File: src/rtl/mxv_compute_sched.sv
// Pass/column/row sequencer for the 4-processor matrix x vector datapath.
// Optional stall watchdog: define MXV_SCHED_TIMEOUT_EN (limit set by TO_CYC).
module mxv_compute_sched #(
  parameter int NMAX   = 8,
  parameter int NPROC  = 4,
  parameter int TO_CYC = 1024
) (
  input  logic            clk,
  input  logic            rst,
  input  logic            start,
  input  logic [3:0]      size,
  input  logic [NMAX-1:0] matrix_empty,
  input  logic            vector_empty,
  input  logic            result_full,
  output logic [NMAX-1:0] pop_matrix,
  output logic            pop_vector,
  output logic            push_vector,
  output logic            mx_a_sltr,
  output logic            mx_b_sltr,
  output logic            mx_c_sltr,
  output logic            mx_d_sltr,
  output logic            clr_proc,
  output logic            ena_proc_a,
  output logic            ena_proc_b,
  output logic            ena_proc_c,
  output logic            ena_proc_d,
  output logic [1:0]      res_sltr,
  output logic            push_result,
  output logic            busy,
  output logic            done,
  output logic            error,
  output logic [2:0]      fsm_state
);

  typedef enum logic [2:0] {
    S_IDLE  = 3'd0,
    S_CLR   = 3'd1,
    S_LOAD  = 3'd2,
    S_DRAIN = 3'd3,
    S_STORE = 3'd4,
    S_NEXT  = 3'd5,
    S_DONE  = 3'd6
  } state_t;

  state_t           state;
  logic [3:0]       n_q;
  logic             pass_q;
  logic [3:0]       col_q;
  logic [1:0]       row_q;
  logic [NPROC-1:0] ena_q;

  logic [NPROC-1:0] act_mask;
  logic [NMAX-1:0]  need_mask;
  logic [2:0]       n_active;
  logic             load_ok;
  logic             store_ok;
  logic             recirc;
  logic             last_col;
  logic             last_row;
  logic             size_ok;
  logic             timeout_hit;

  // Row k of the current pass is live when 4*pass + k < N.
  always_comb begin
    act_mask  = '0;
    need_mask = '0;
    for (int k = 0; k < NPROC; k++) begin
      act_mask[k] = ({1'b0, pass_q, 2'(k)} < n_q);
      if (pass_q) need_mask[NPROC + k] = act_mask[k];
      else        need_mask[k]         = act_mask[k];
    end
  end

  assign n_active = pass_q ? 3'(n_q - 4'd4) : ((n_q > 4'd4) ? 3'd4 : 3'(n_q));
  assign recirc   = !pass_q && (n_q > 4'd4);
  assign last_col = (col_q == n_q - 4'd1);
  assign last_row = ({1'b0, row_q} == n_active - 3'd1);
  assign size_ok  = (size != 4'd0) && (size <= 4'(NMAX));

  // All-or-nothing column step: pops fire only when every needed FIFO has data.
  assign load_ok  = (state == S_LOAD) && !vector_empty && ((matrix_empty & need_mask) == '0);
  assign store_ok = (state == S_STORE) && !result_full;

  // Flow-control strobes follow the same-cycle empty/full flags; the rest are registered.
  assign pop_matrix  = load_ok ? need_mask : '0;
  assign pop_vector  = load_ok;
  assign push_vector = load_ok && recirc;
  assign push_result = store_ok;

  assign mx_a_sltr  = pass_q;
  assign mx_b_sltr  = pass_q;
  assign mx_c_sltr  = pass_q;
  assign mx_d_sltr  = pass_q;
  assign ena_proc_a = ena_q[0];
  assign ena_proc_b = ena_q[1];
  assign ena_proc_c = ena_q[2];
  assign ena_proc_d = ena_q[3];
  assign res_sltr   = row_q;
  assign fsm_state  = state;

`ifdef MXV_SCHED_TIMEOUT_EN
  localparam int TW = $clog2(TO_CYC + 1);
  logic [TW-1:0] stall_q;
  logic          stalled;

  assign stalled     = ((state == S_LOAD) && !load_ok) || ((state == S_STORE) && result_full);
  assign timeout_hit = stalled && (stall_q == TW'(TO_CYC - 1));

  always_ff @(posedge clk) begin
    if (rst) stall_q <= '0;
    else     stall_q <= (stalled && !timeout_hit) ? stall_q + TW'(1) : '0;
  end
`else
  logic unused_to_cyc;
  assign unused_to_cyc = (TO_CYC > 0);
  assign timeout_hit   = 1'b0;
`endif

  always_ff @(posedge clk) begin
    if (rst) begin
      state    <= S_IDLE;
      n_q      <= '0;
      pass_q   <= 1'b0;
      col_q    <= '0;
      row_q    <= '0;
      ena_q    <= '0;
      clr_proc <= 1'b0;
      busy     <= 1'b0;
      done     <= 1'b0;
      error    <= 1'b0;
    end else begin
      clr_proc <= 1'b0;
      done     <= 1'b0;
      error    <= 1'b0;
      // MAC enable trails the pop by one cycle, matching FIFO read latency.
      ena_q    <= load_ok ? act_mask : '0;
      if (timeout_hit) begin
        state  <= S_IDLE;
        error  <= 1'b1;
        busy   <= 1'b0;
        pass_q <= 1'b0;
        col_q  <= '0;
        row_q  <= '0;
      end else begin
        case (state)
          S_IDLE: begin
            if (start) begin
              if (size_ok) begin
                n_q      <= size;
                pass_q   <= 1'b0;
                col_q    <= '0;
                row_q    <= '0;
                clr_proc <= 1'b1;
                busy     <= 1'b1;
                state    <= S_CLR;
              end else begin
                error <= 1'b1;
              end
            end
          end
          S_CLR: begin
            col_q <= '0;
            state <= S_LOAD;
          end
          S_LOAD: begin
            if (load_ok) begin
              if (last_col) begin
                col_q <= '0;
                state <= S_DRAIN;
              end else begin
                col_q <= col_q + 4'd1;
              end
            end
          end
          S_DRAIN: begin
            row_q <= '0;
            state <= S_STORE;
          end
          S_STORE: begin
            if (store_ok) begin
              if (last_row) begin
                row_q <= '0;
                if (recirc) begin
                  state <= S_NEXT;
                end else begin
                  pass_q <= 1'b0;
                  busy   <= 1'b0;
                  done   <= 1'b1;
                  state  <= S_DONE;
                end
              end else begin
                row_q <= row_q + 2'd1;
              end
            end
          end
          S_NEXT: begin
            pass_q   <= 1'b1;
            clr_proc <= 1'b1;
            state    <= S_CLR;
          end
          S_DONE: begin
            state <= S_IDLE;
          end
          default: begin
            state <= S_IDLE;
            busy  <= 1'b0;
          end
        endcase
      end
    end
  end

endmodule

File: config.mk
export PLATFORM = ihp-sg13g2
export DESIGN_NAME = mxv_compute_sched
export DESIGN_NICKNAME = d
export VERILOG_FILES = /design/src/rtl/mxv_compute_sched.sv
export SDC_FILE = /design/constraint.sdc
export NUM_CORES = 1
export LEC_CHECK = 0
export BUFFER_PORTS_ARGS = -buffer_cell sg13g2_buf_4
export CORE_UTILIZATION = 40
export DETAILED_ROUTE_END_ITERATION = 7
export SLEW_MARGIN = 10
export SYNTH_ARGS = -nofsm -noshare
export SYNTH_HDL_FRONTEND = slang
export SYNTH_SLANG_ARGS = --single-unit
File: constraint.sdc
create_clock -name clk -period 1.2 [get_ports clk]
set_input_delay 0.12 -clock clk [delete_from_list [all_inputs] [get_ports clk]]
set_output_delay 0.12 -clock clk [all_outputs]
set_load 0.01 [all_outputs]
==> results of run 1 <==
## layout make-up
type	count	area [µm²]	area share (%)
Tie cell	22	160	3.51
Inverter	15	94.3	2.08
Multi-Input combinational cell	162	1690	37.3
Clock buffer	5	72.6	1.60
Timing Repair Buffer	126	1430	31.4
Sequential cell	22	1090	23.9
Clock inverter	2	10.9	0.240
## how the worst max path moves through the flow
stage | slack (ps) | cells past startpoint | endpoint | startpoint
2_1_floorplan | 40 | 7 | fsm_state[0]$_SDFFE_PP0P_ | n_q[0]$_SDFFE_PP0P_
3_3_place_gp | -80 | 7 | fsm_state[0]$_SDFFE_PP0P_ | n_q[1]$_SDFFE_PP0P_
3_5_place_dp | -120 | 7 | fsm_state[0]$_SDFFE_PP0P_ | n_q[1]$_SDFFE_PP0P_
4_1_cts | -230 | 9 | pop_matrix[4] | n_q[0]$_SDFFE_PP0P_
5_1_grt | -380 | 11 | pop_matrix[0] | n_q[0]$_SDFFE_PP0P_
6_report | -280 | 10 | pop_matrix[0] | n_q[2]$_SDFFE_PP0P_
## timing repair
item / CTS / global route
setup endpoints to repair: 23 / 26
gates resized for setup: 25 / 15
pin swaps: 8 / 9
setup buffers: 9 / 16
## cells by family (layout without fill, tap and decap cells)
logic type / count (synthesis) / count (layout)
other cells: 1 / 22
simple gates: 107 / 107
xor+xnor: 4 / 4
buf+inv: 32 / 148
compound gates: 48 / 48
mux: 3 / 3
flops: 22 / 22
## registers in the layout, indices dropped and copies added (netlist names)
name and flops:
col_q 4, ena_q 4, n_q 4, fsm_state 3, res_sltr 2, busy 1
clr_proc 1, done 1, error 1, mx_a_sltr 1
## metrics by stage
stage / hold WS, ps / total power, mW / utilization, % / cell area [µm²] / worst slack (ps)
finish: 85.7 / 2.36 / 63.2 / 4540 / -276
global route: 77.1 / 2.49 / 63.2 / 4540 / -384
CTS: 82.0 / 2.29 / 60.5 / 4350 / -226
detailed placement: 291 / 1.90 / 56.5 / 4060 / -122
global placement: 290 / 1.89 / 56.5 / 4060 / -83.5
floorplan: 232 / 1.61 / - / 3160 / 41.3
## layer usage
metal	vias up	share of wire, %	global-route usage (%)
Metal1	1017	-	-
Metal2	810	52	16.8
Metal3	65	44	10.3
Metal4	0	4.5	0
Metal5	-	0	0
## Yosys cell counts (2+ instances only)
| master | n |
|---|---|
| sg13g2_nand3_1 | 9 |
| sg13g2_nor2b_1 | 9 |
| sg13g2_inv_1 | 14 |
| sg13g2_nand2_1 | 13 |
| sg13g2_nor3_1 | 10 |
| sg13g2_xnor2_1 | 3 |
| sg13g2_nor2_2 | 2 |
| sg13g2_a21o_1 | 2 |
| sg13g2_buf_1 | 5 |
| sg13g2_and2_1 | 12 |
| sg13g2_a22oi_1 | 8 |
| sg13g2_o21ai_1 | 15 |
| sg13g2_nor4_1 | 2 |
| sg13g2_buf_8 | 2 |
| sg13g2_dfrbpq_1 | 22 |
| sg13g2_nor2_1 | 26 |
| sg13g2_nand2_2 | 3 |
| sg13g2_nand3b_1 | 4 |
| sg13g2_buf_2 | 5 |
| sg13g2_buf_4 | 4 |
| sg13g2_nor3_2 | 4 |
| sg13g2_mux2_1 | 3 |
| sg13g2_a21oi_1 | 18 |
| sg13g2_nand4_1 | 6 |
| sg13g2_a221oi_1 | 5 |
## power groups by stage
stage / clock network (mW) / logic (mW) / registers, mW
after floorplan: 0 / 0.482 / 1.13
after global placement: 0 / 0.767 / 1.12
after detailed placement: 0 / 0.770 / 1.13
after CTS: 0.354 / 0.824 / 1.12
after global routing: 0.380 / 0.988 / 1.12
final: 0.340 / 0.899 / 1.12
==> impl_metrics.tcl, run 1 <==
set metrics [dict create \
    min_path_type "in2reg" \
    crit_end_element "output pin" \
    min_from "rst" \
    ant_nets 0 \
    sum_of_negative_setup_slack_ps -4380 \
    io_buffers 44 \
    die_area_um2 14800 \
    clkSinkCount 22 \
    max-cap-violations 0 \
    worst_hold_path.num_cells 2 \
    min_to "fsm_state[2]$_SDFFE_PP0P_" \
    failed_checks "setup timing" \
    ctsLongestPathBuffers 2 \
    initial_antenna_violation_count 0 \
    clockRootBuffer "sg13g2_buf_4" \
    switching_share_pct 28.1 \
    area_delta_synth_final_pct 51.1 \
    synth_seq_area_share_pct 35.9 \
    worst_path_dominant_cell_family "simple AND/OR/NAND/NOR gates" \
    path_cells "nor2b_2 -> or3_1 -> nand4_1 -> nand3_1 -> buf_4 -> buf_8 -> buf_1 -> buf_8 -> nor3_2 -> buf_4" \
    count_of_final_hold_check_violations 0 \
    max-vdd-ir-drop_uv 6340 \
    actual_transition_at_the_worst_max_transition_pin_ps 233 \
    rr_endpoint "col_q[2]$_SDFFE_PP0P_" \
    synthCells 217 \
    status "finished, violations left" \
    sum_of_metal4_wire_segment_lengths_after_detailed_routing_um 335 \
    synthDominantAreaCellType "sg13g2_dfrbpq_1" \
    synth_area_leaders "sg13g2_dfrbpq_1 (36%), sg13g2_nor2_1 (6.3%), sg13g2_a21oi_1 (5.4%), sg13g2_o21ai_1 (4.5%), sg13g2_and2_1 (3.6%)" \
    rows 22 \
    leakage_nw 199 \
    internal_power_contribution_mw 1.69 \
    synth_area_um2 3010 \
    cts-buffers-inserted 5 \
    cts.hold.buffers_added 0 \
    grt_start_max_net_pins 9 \
    wire_length_the_detailed_router_placed_on_metal2_um 3830 \
    vias_per_cell 5.34 \
    min_period_over_period_pct 123 \
    setup-violations-final 23 \
    cellPowerDensity_nw_per_um2 519 \
    pwr-share-seq_pct 47.4 \
    synth.avg_cell_area_um2 13.9 \
    finish.cell_count_without_fillers 354 \
    tritoncts_clock_tree "built" \
    cts.reportedPaths.clkPinSlew_ps 50 \
    finish.net_count 371 \
    critPathLaunchType "register" \
    drc_errors 0 \
    power.switching_mw 0.662 \
    worst_slack_ps -276 \
    synth_cell_types 36 \
    largest_family_of_logic_cells_by_synthesized_area "simple AND/OR/NAND/NOR gates" \
    num_vias 1892 \
    grt_setup_unrepaired "true" \
    drt_pre_antenna_iters 4 \
    worst_slew_margin_rel_pct 90.7 \
    gp_congestion 0.466 \
    comb_power_share_pct 38.2 \
    grt_usage_pct 6.59 \
    first_global_vias 1784 \
    cp_data_required_time_ps 1080 \
    crit_path_top_delay_cell "sg13g2_dfrbpq_2" \
    grt_pass1_wl_um 11100 \
    ys_dominant_reg_cell "sg13g2_dfrbpq_1" \
    synth.yosys.warnings 1 \
    die-height_um 122 \
    worst_r2r_path_depth 12 \
    fill_cell_count 377 \
    top_library_cells_by_usage_in_the_layout_fill_and_taps_aside "sg13g2_buf_1 (64), sg13g2_buf_4 (49), sg13g2_nor2_1 (22), sg13g2_tiehi (22), sg13g2_dfrbpq_1 (17)" \
    critical_path_peak_fanout 7 \
    dp.cells 326 \
    worst-r2r-setup-slack_ps -250 \
    critPathArrivalTime_ps 1360 \
    synth_xor_area_share_pct 1.93 \
    clock_power_share_pct 14.4 \
    report.final.slew_viol_count 0 \
    cts_htree_levels 2 \
    maxClockFrequency_mhz 678 \
    number_of_top_level_pins 45 \
    finalCriticalPeriod_ps 1480 \
    final_layout_size_suffix_gt1_share_pct 28.8 \
    drtIter0Drc 182 \
    crit_buf_inv 5 \
    hpwlAfterDp_um 5500 \
    reg2reg_from "n_q[2]$_SDFFE_PP0P_" \
    yosys-mux-area-fraction_pct 1.81 \
    metal3_wirelength_from_detailed_routing_um 3210 \
    tapCellCount 0 \
    globalRoute.totalOverflow 0 \
    postSynthRegisterBits 22 \
    timing.critical_path.slowest_cell_delay_ps 220 \
    layout_commonest_cell "sg13g2_buf_1" \
    chipWidth_um 122 \
    synth-simple-area-share_pct 33.2 \
    worst_clock_skew_ps 3.20 \
    drt_wl_total_um 7370 \
    core_um2 7190 \
    initial_core_util_pct 41.8 \
    synth-compound-area-share_pct 16.1 \
    drv_fanout 0 \
    synthDominantCellAreaShare_pct 35.9 \
    antenna_cells 0 \
    wl_per_cell_um 20.8 \
    worstSkewPairLatency_ps 190 \
    worstSetupPathType "reg2out" \
]
Power figures use the tool's default switching activity.
==> run 2: changes to the inputs <==
GPL_ROUTABILITY_DRIVEN = 0   (was not set)
GPL_TIMING_DRIVEN = 0   (was not set)
HOLD_SLACK_MARGIN = 0.06   (was not set)
==> run 2 against run 1 <==
Net effect: the flow still finishes with violations (setup timing); cell count down 5.9%; setup slack lost 48 ps; maximum frequency decreased by 3.2%; routed wire length up 0.90%; global-route usage increased by 0.29 points; first-iteration DRC count unchanged; critical endpoint is now pop_matrix[5]; critical path depth up 2.
==> impl_metrics.tcl, run 2 (synthesis results as in run 1) <==
set metrics [dict create \
    status "finished, violations left" \
    failed_checks "setup timing" \
    core_um2 7190 \
    critPathArrivalTime_ps 1400 \
    tritoncts_clock_tree "built" \
    timing.critical_path.slowest_cell_delay_ps 220 \
    ant_nets 0 \
    die_area_um2 14800 \
    cts_htree_levels 2 \
    worst_slew_margin_rel_pct 90.4 \
    top_library_cells_by_usage_in_the_layout_fill_and_taps_aside "sg13g2_buf_4 (55), sg13g2_buf_1 (31), sg13g2_tiehi (22), sg13g2_nor2_1 (20), sg13g2_dfrbpq_1 (18)" \
    die-height_um 122 \
    worst_path_most_repeated_cell "sg13g2_buf_16" \
    initial_antenna_violation_count 0 \
    worstSkewPairLatency_ps 190 \
    cts.hold.buffers_added 0 \
    worst_hold_path.num_cells 3 \
    cts.reportedPaths.clkPinSlew_ps 50 \
    grt_start_max_net_pins 9 \
    crit_path_top_delay_cell "sg13g2_dfrbpq_2" \
    drtIter0Drc 182 \
    clockRootBuffer "sg13g2_buf_4" \
    rows 22 \
    drc_errors 0 \
    cellPowerDensity_nw_per_um2 530 \
    actual_transition_at_the_worst_max_transition_pin_ps 242 \
    min_from "start" \
    drt_wl_total_um 7440 \
    maxClockFrequency_mhz 656 \
    cts-buffers-inserted 5 \
    leakage_nw 199 \
    finalCriticalPeriod_ps 1520 \
    tapCellCount 0 \
    count_of_final_hold_check_violations 0 \
    worstSetupPathType "reg2out" \
    finish.net_count 350 \
    ctsLongestPathBuffers 2 \
    critPathLaunchType "register" \
    grt_usage_pct 6.88 \
    critical_path_peak_fanout 5 \
    fin_total_pwr_mw 2.41 \
    min_period_over_period_pct 127 \
    top_regs "col_q (4), ena_q (4), n_q (4)" \
    area_delta_synth_final_pct 51.4 \
    max-vdd-ir-drop_uv 5200 \
    final_layout_size_suffix_gt1_share_pct 34.5 \
    cp_data_required_time_ps 1080 \
    grt_setup_unrepaired "true" \
    rr_endpoint "fsm_state[0]$_SDFFE_PP0P_" \
    vias_per_cell 5.61 \
    num_vias 1869 \
    worst_path_dominant_cell_family "buffers and inverters" \
    clkSinkCount 22 \
    path_cells "buf_16 -> buf_16 -> o21ai_1 -> nand3b_1 -> nand4_1 -> nand3_1 -> buf_4 -> buf_16 -> inv_16 -> nand2_2 -> nor2_2 -> buf_8" \
    worst_slack_ps -324 \
    setup-violations-final 25 \
    drt_pre_antenna_iters 4 \
    number_of_top_level_pins 45 \
    wl_per_cell_um 22.3 \
    worst_clock_skew_ps 4.06 \
    layout_commonest_cell "sg13g2_buf_4" \
    initial_core_util_pct 41.8 \
    report.final.slew_viol_count 0 \
    grt_pass1_wl_um 11400 \
    globalRoute.totalOverflow 0 \
    first_global_vias 1746 \
    min_path_type "in2reg" \
    io_buffers 44 \
    max-cap-violations 0 \
    crit_end_element "output pin" \
    chipWidth_um 122 \
    worst_r2r_path_depth 9 \
    reg2reg_from "n_q[0]$_SDFFE_PP0P_" \
    worst-r2r-setup-slack_ps -200 \
    drv_fanout 0 \
    sum_of_negative_setup_slack_ps -4770 \
    crit_buf_inv 6 \
    hpwlAfterDp_um 5350 \
    antenna_cells 0 \
    min_to "error$_SDFF_PP0_" \
]
## run 2: metrics by stage
step	util, %	instances	setup WS (ps)	hold slack (ps)	cell area, µm²
3_3_place_gp	52.9	282	-174	317	3800
3_5_place_dp	54.4	297	-524	317	3910
6_report	63.4	333	-324	123	4550
5_1_grt	63.4	333	-443	125	4550
4_1_cts	62.1	329	-337	112	4470
2_1_floorplan	-	238	41.3	232	3160
## run 2: tightest hold or removal path: stages
cell,delay [ps]
sg13g2_buf_4,60
sg13g2_nand3b_1,50
sg13g2_nor3_1,40
## run 2: worst max-delay path by stage
stage | from | end | slack [ps] | depth (start not counted)
global route | n_q[2]$_SDFFE_PP0P_ | pop_matrix[5] | -440 | 12
finish | n_q[0]$_SDFFE_PP0P_ | pop_matrix[5] | -320 | 12
global placement | fsm_state[0]$_SDFFE_PP0P_ | pop_matrix[5] | -170 | 10
floorplan | n_q[0]$_SDFFE_PP0P_ | fsm_state[0]$_SDFFE_PP0P_ | 40 | 7
detailed placement | fsm_state[0]$_SDFFE_PP0P_ | pop_matrix[5] | -520 | 12
CTS | n_q[0]$_SDFFE_PP0P_ | pop_matrix[5] | -340 | 12
## run 2: per-layer routing
layer	wire, µm	track usage [%]
Metal4	308	0
Metal3	3220	10.5
Metal2	3910	17.9
Metal5	0	0
## run 2: area by class of cell
cell class / instances / area, µm²
tie: 22 / 160
buffer: 16 / 223
timing repair buffer: 89 / 1200
inverter: 15 / 112
multi-input combinational: 162 / 1690
sequential: 22 / 1090
clock buffer: 5 / 72.6
fill: 391 / 2630
clock inverter: 2 / 10.9
## run 2: timing repair
item / 4_1_cts / 5_1_grt
cloned: 0 / 0
setup buffers: 26 / 8
pin swaps: 15 / 18
gates resized for setup: 51 / 9
endpoints found under the setup margin: 27 / 28
## run 2: where the power goes
part	total (mW)	internal [mW]	switching [mW]
registers	1.11	1.08	0.0302
clock network	0.329	0.159	0.170
logic	0.971	0.502	0.469
total	2.41	1.74	0.669
==> run 3: changes to the inputs <==
BUFFER_PORTS_ARGS = -buffer_cell sg13g2_buf_2   (was -buffer_cell sg13g2_buf_4)
==> run 3 against run 2 <==
Net effect: the run still ends with setup timing unresolved; sequential power about the same; cell count increased by 1.8%; design area decreased by 3.8%; highest routed layer unchanged.
==> impl_metrics.tcl, run 3 (synthesis results as in run 1) <==
set metrics [dict create \
    status "finished, violations left" \
    failed_checks "setup timing" \
    number_of_top_level_pins 45 \
    first_global_vias 1816 \
    pwr-share-seq_pct 46.1 \
    final_design_area_no_fill_um2 4380 \
    switching_share_pct 28.4 \
    drv_fanout 0 \
    initial_core_util_pct 41.8 \
    leakage_nw 206 \
    layout_commonest_cell "sg13g2_buf_2" \
    wl_per_cell_um 22.2 \
    core_um2 7190 \
    chipWidth_um 122 \
    finalCriticalPeriod_ps 1490 \
    fin_total_pwr_mw 2.41 \
    power.switching_mw 0.686 \
    fill_cell_count 398 \
    setup-violations-final 25 \
    drtIter0Drc 200 \
    finish.cell_count_without_fillers 339 \
    placement.setup.worst_slack_ps -510 \
    initial_antenna_violation_count 0 \
    seq_area_um2 1090 \
    critical_path_peak_fanout 5 \
    worstSkewPairLatency_ps 200 \
    io_buffers 44 \
    grt_usage_pct 6.86 \
    actual_transition_at_the_worst_max_transition_pin_ps 285 \
    drt_wl_total_um 7540 \
    antenna_cells 0 \
    globalRoute.totalOverflow 0 \
    worst_hold_slack_ps 120 \
    wire_length_the_detailed_router_placed_on_metal2_um 3970 \
    worst-r2r-setup-slack_ps -170 \
    placement.cell_area_um2 3670 \
    clkSinkCount 22 \
    report.final.slew_viol_count 0 \
    maxClockFrequency_mhz 671 \
    dp.cells 297 \
    cts.reportedPaths.clkPinSlew_ps 50 \
    grt_pass1_wl_um 11300 \
    worstSetupPathType "reg2out" \
    min_period_over_period_pct 124 \
    sum_of_negative_setup_slack_ps -4110 \
    area_delta_synth_final_pct 45.7 \
    max-cap-violations 0 \
    num_vias 1888 \
    top_library_cells_by_usage_in_the_layout_fill_and_taps_aside "sg13g2_buf_2 (55), sg13g2_buf_1 (37), sg13g2_tiehi (22), sg13g2_dfrbpq_1 (17)" \
    clockRootBuffer "sg13g2_buf_4" \
    top_regs "col_q (4), ena_q (4), n_q (4)" \
    worst_slew_margin_rel_pct 88.6 \
    tapCellCount 0 \
    tritoncts_clock_tree "built" \
    critPathLaunchType "register" \
    sum_of_metal4_wire_segment_lengths_after_detailed_routing_um 293 \
    ant_nets 0 \
    ctsLongestPathBuffers 2 \
    drt_pre_antenna_iters 4 \
    final_layout_size_suffix_gt1_share_pct 35.4 \
    cellPowerDensity_nw_per_um2 551 \
    multi_input_comb_area_um2 1700 \
    layout.core_utilization_pct 61.0 \
    hpwlAfterDp_um 5320 \
    finish.net_count 356 \
    critPathArrivalTime_ps 1370 \
    cts-buffers-inserted 5 \
    comb_power_share_pct 39.7 \
    count_of_final_hold_check_violations 0 \
    grt_setup_unrepaired "true" \
    cp_data_required_time_ps 1080 \
    min_path_type "in2reg" \
    internal_power_contribution_mw 1.73 \
    metal3_wirelength_from_detailed_routing_um 3270 \
    worst_slack_ps -290 \
    grt_start_max_net_pins 9 \
    max-vdd-ir-drop_uv 5360 \
    cts_htree_levels 2 \
    die_area_um2 14800 \
    worst_clock_skew_ps 8.50 \
    die-height_um 122 \
    rows 22 \
    vias_per_cell 5.57 \
    crit_end_element "output pin" \
    clock_power_share_pct 14.1 \
    drc_errors 0 \
]
==> run 3: worst paths after layout <==
| kind | from | to | cells after the start |
|---|---|---|---|
| setup / recovery | n_q[0]$_SDFFE_PP0P_ | pop_matrix[0] | 11 |
| hold / removal | start | error$_SDFF_PP0_ | 3 |
| setup reg to reg | n_q[0]$_SDFFE_PP0P_ | res_sltr[0]$_SDFFE_PP0P_ | 12 |
| hold reg to reg | col_q[3]$_SDFFE_PP0P_ | col_q[3]$_SDFFE_PP0P_ | 2 |
==> run 3: layout make-up <==
type                       instances  share of cell area [%]
multi-input combinational        162                    38.8
sequential                        22                    24.8
timing repair buffer              95                    23.2
buffer                            16                    5.10
tie                               22                    3.65
inverter                          15                    2.57
clock buffer                       5                    1.66
clock inverter                     2                   0.249
==> run 3: layer usage <==
metal   GRT usage, %  vias to the layer above  share of wire [%]
Metal1             -                      986                  -
Metal2          17.6                      853                 53
Metal3          10.7                       49                 43
Metal4             0                        0                3.9
Metal5             0                        -                  0
==> run 3: power groups by stage <==
stage                     sequential (mW)  combinational (mW)  clock [mW]
final                                1.11               0.960       0.341
after global routing                 1.12                1.04       0.376
after CTS                            1.11               0.886       0.344
after detailed placement             1.12               0.683           0
after global placement               1.12               0.660           0
after floorplan                      1.13               0.482           0
==> run 3: timing repair <==
action | in CTS | in global routing
pin swaps | 19 | 19
resized for setup | 52 | 17
hold buffers | 0 | 0
setup buffers | 30 | 10
setup endpoints to repair | 29 | 29
hold endpoints to repair | 0 | 0
==> run 3: worst max-delay path, cell delays in order, from the launching register on <==
cell and delay (ps):
sg13g2_dfrbpq_2 220, sg13g2_buf_16 90, sg13g2_buf_16 70, sg13g2_o21ai_1 90, sg13g2_nand3b_1 100, sg13g2_nand4_1 50
sg13g2_nand3_1 70, sg13g2_buf_4 100, sg13g2_buf_16 80, sg13g2_buf_2 80, sg13g2_nor3_1 100, sg13g2_buf_2 120
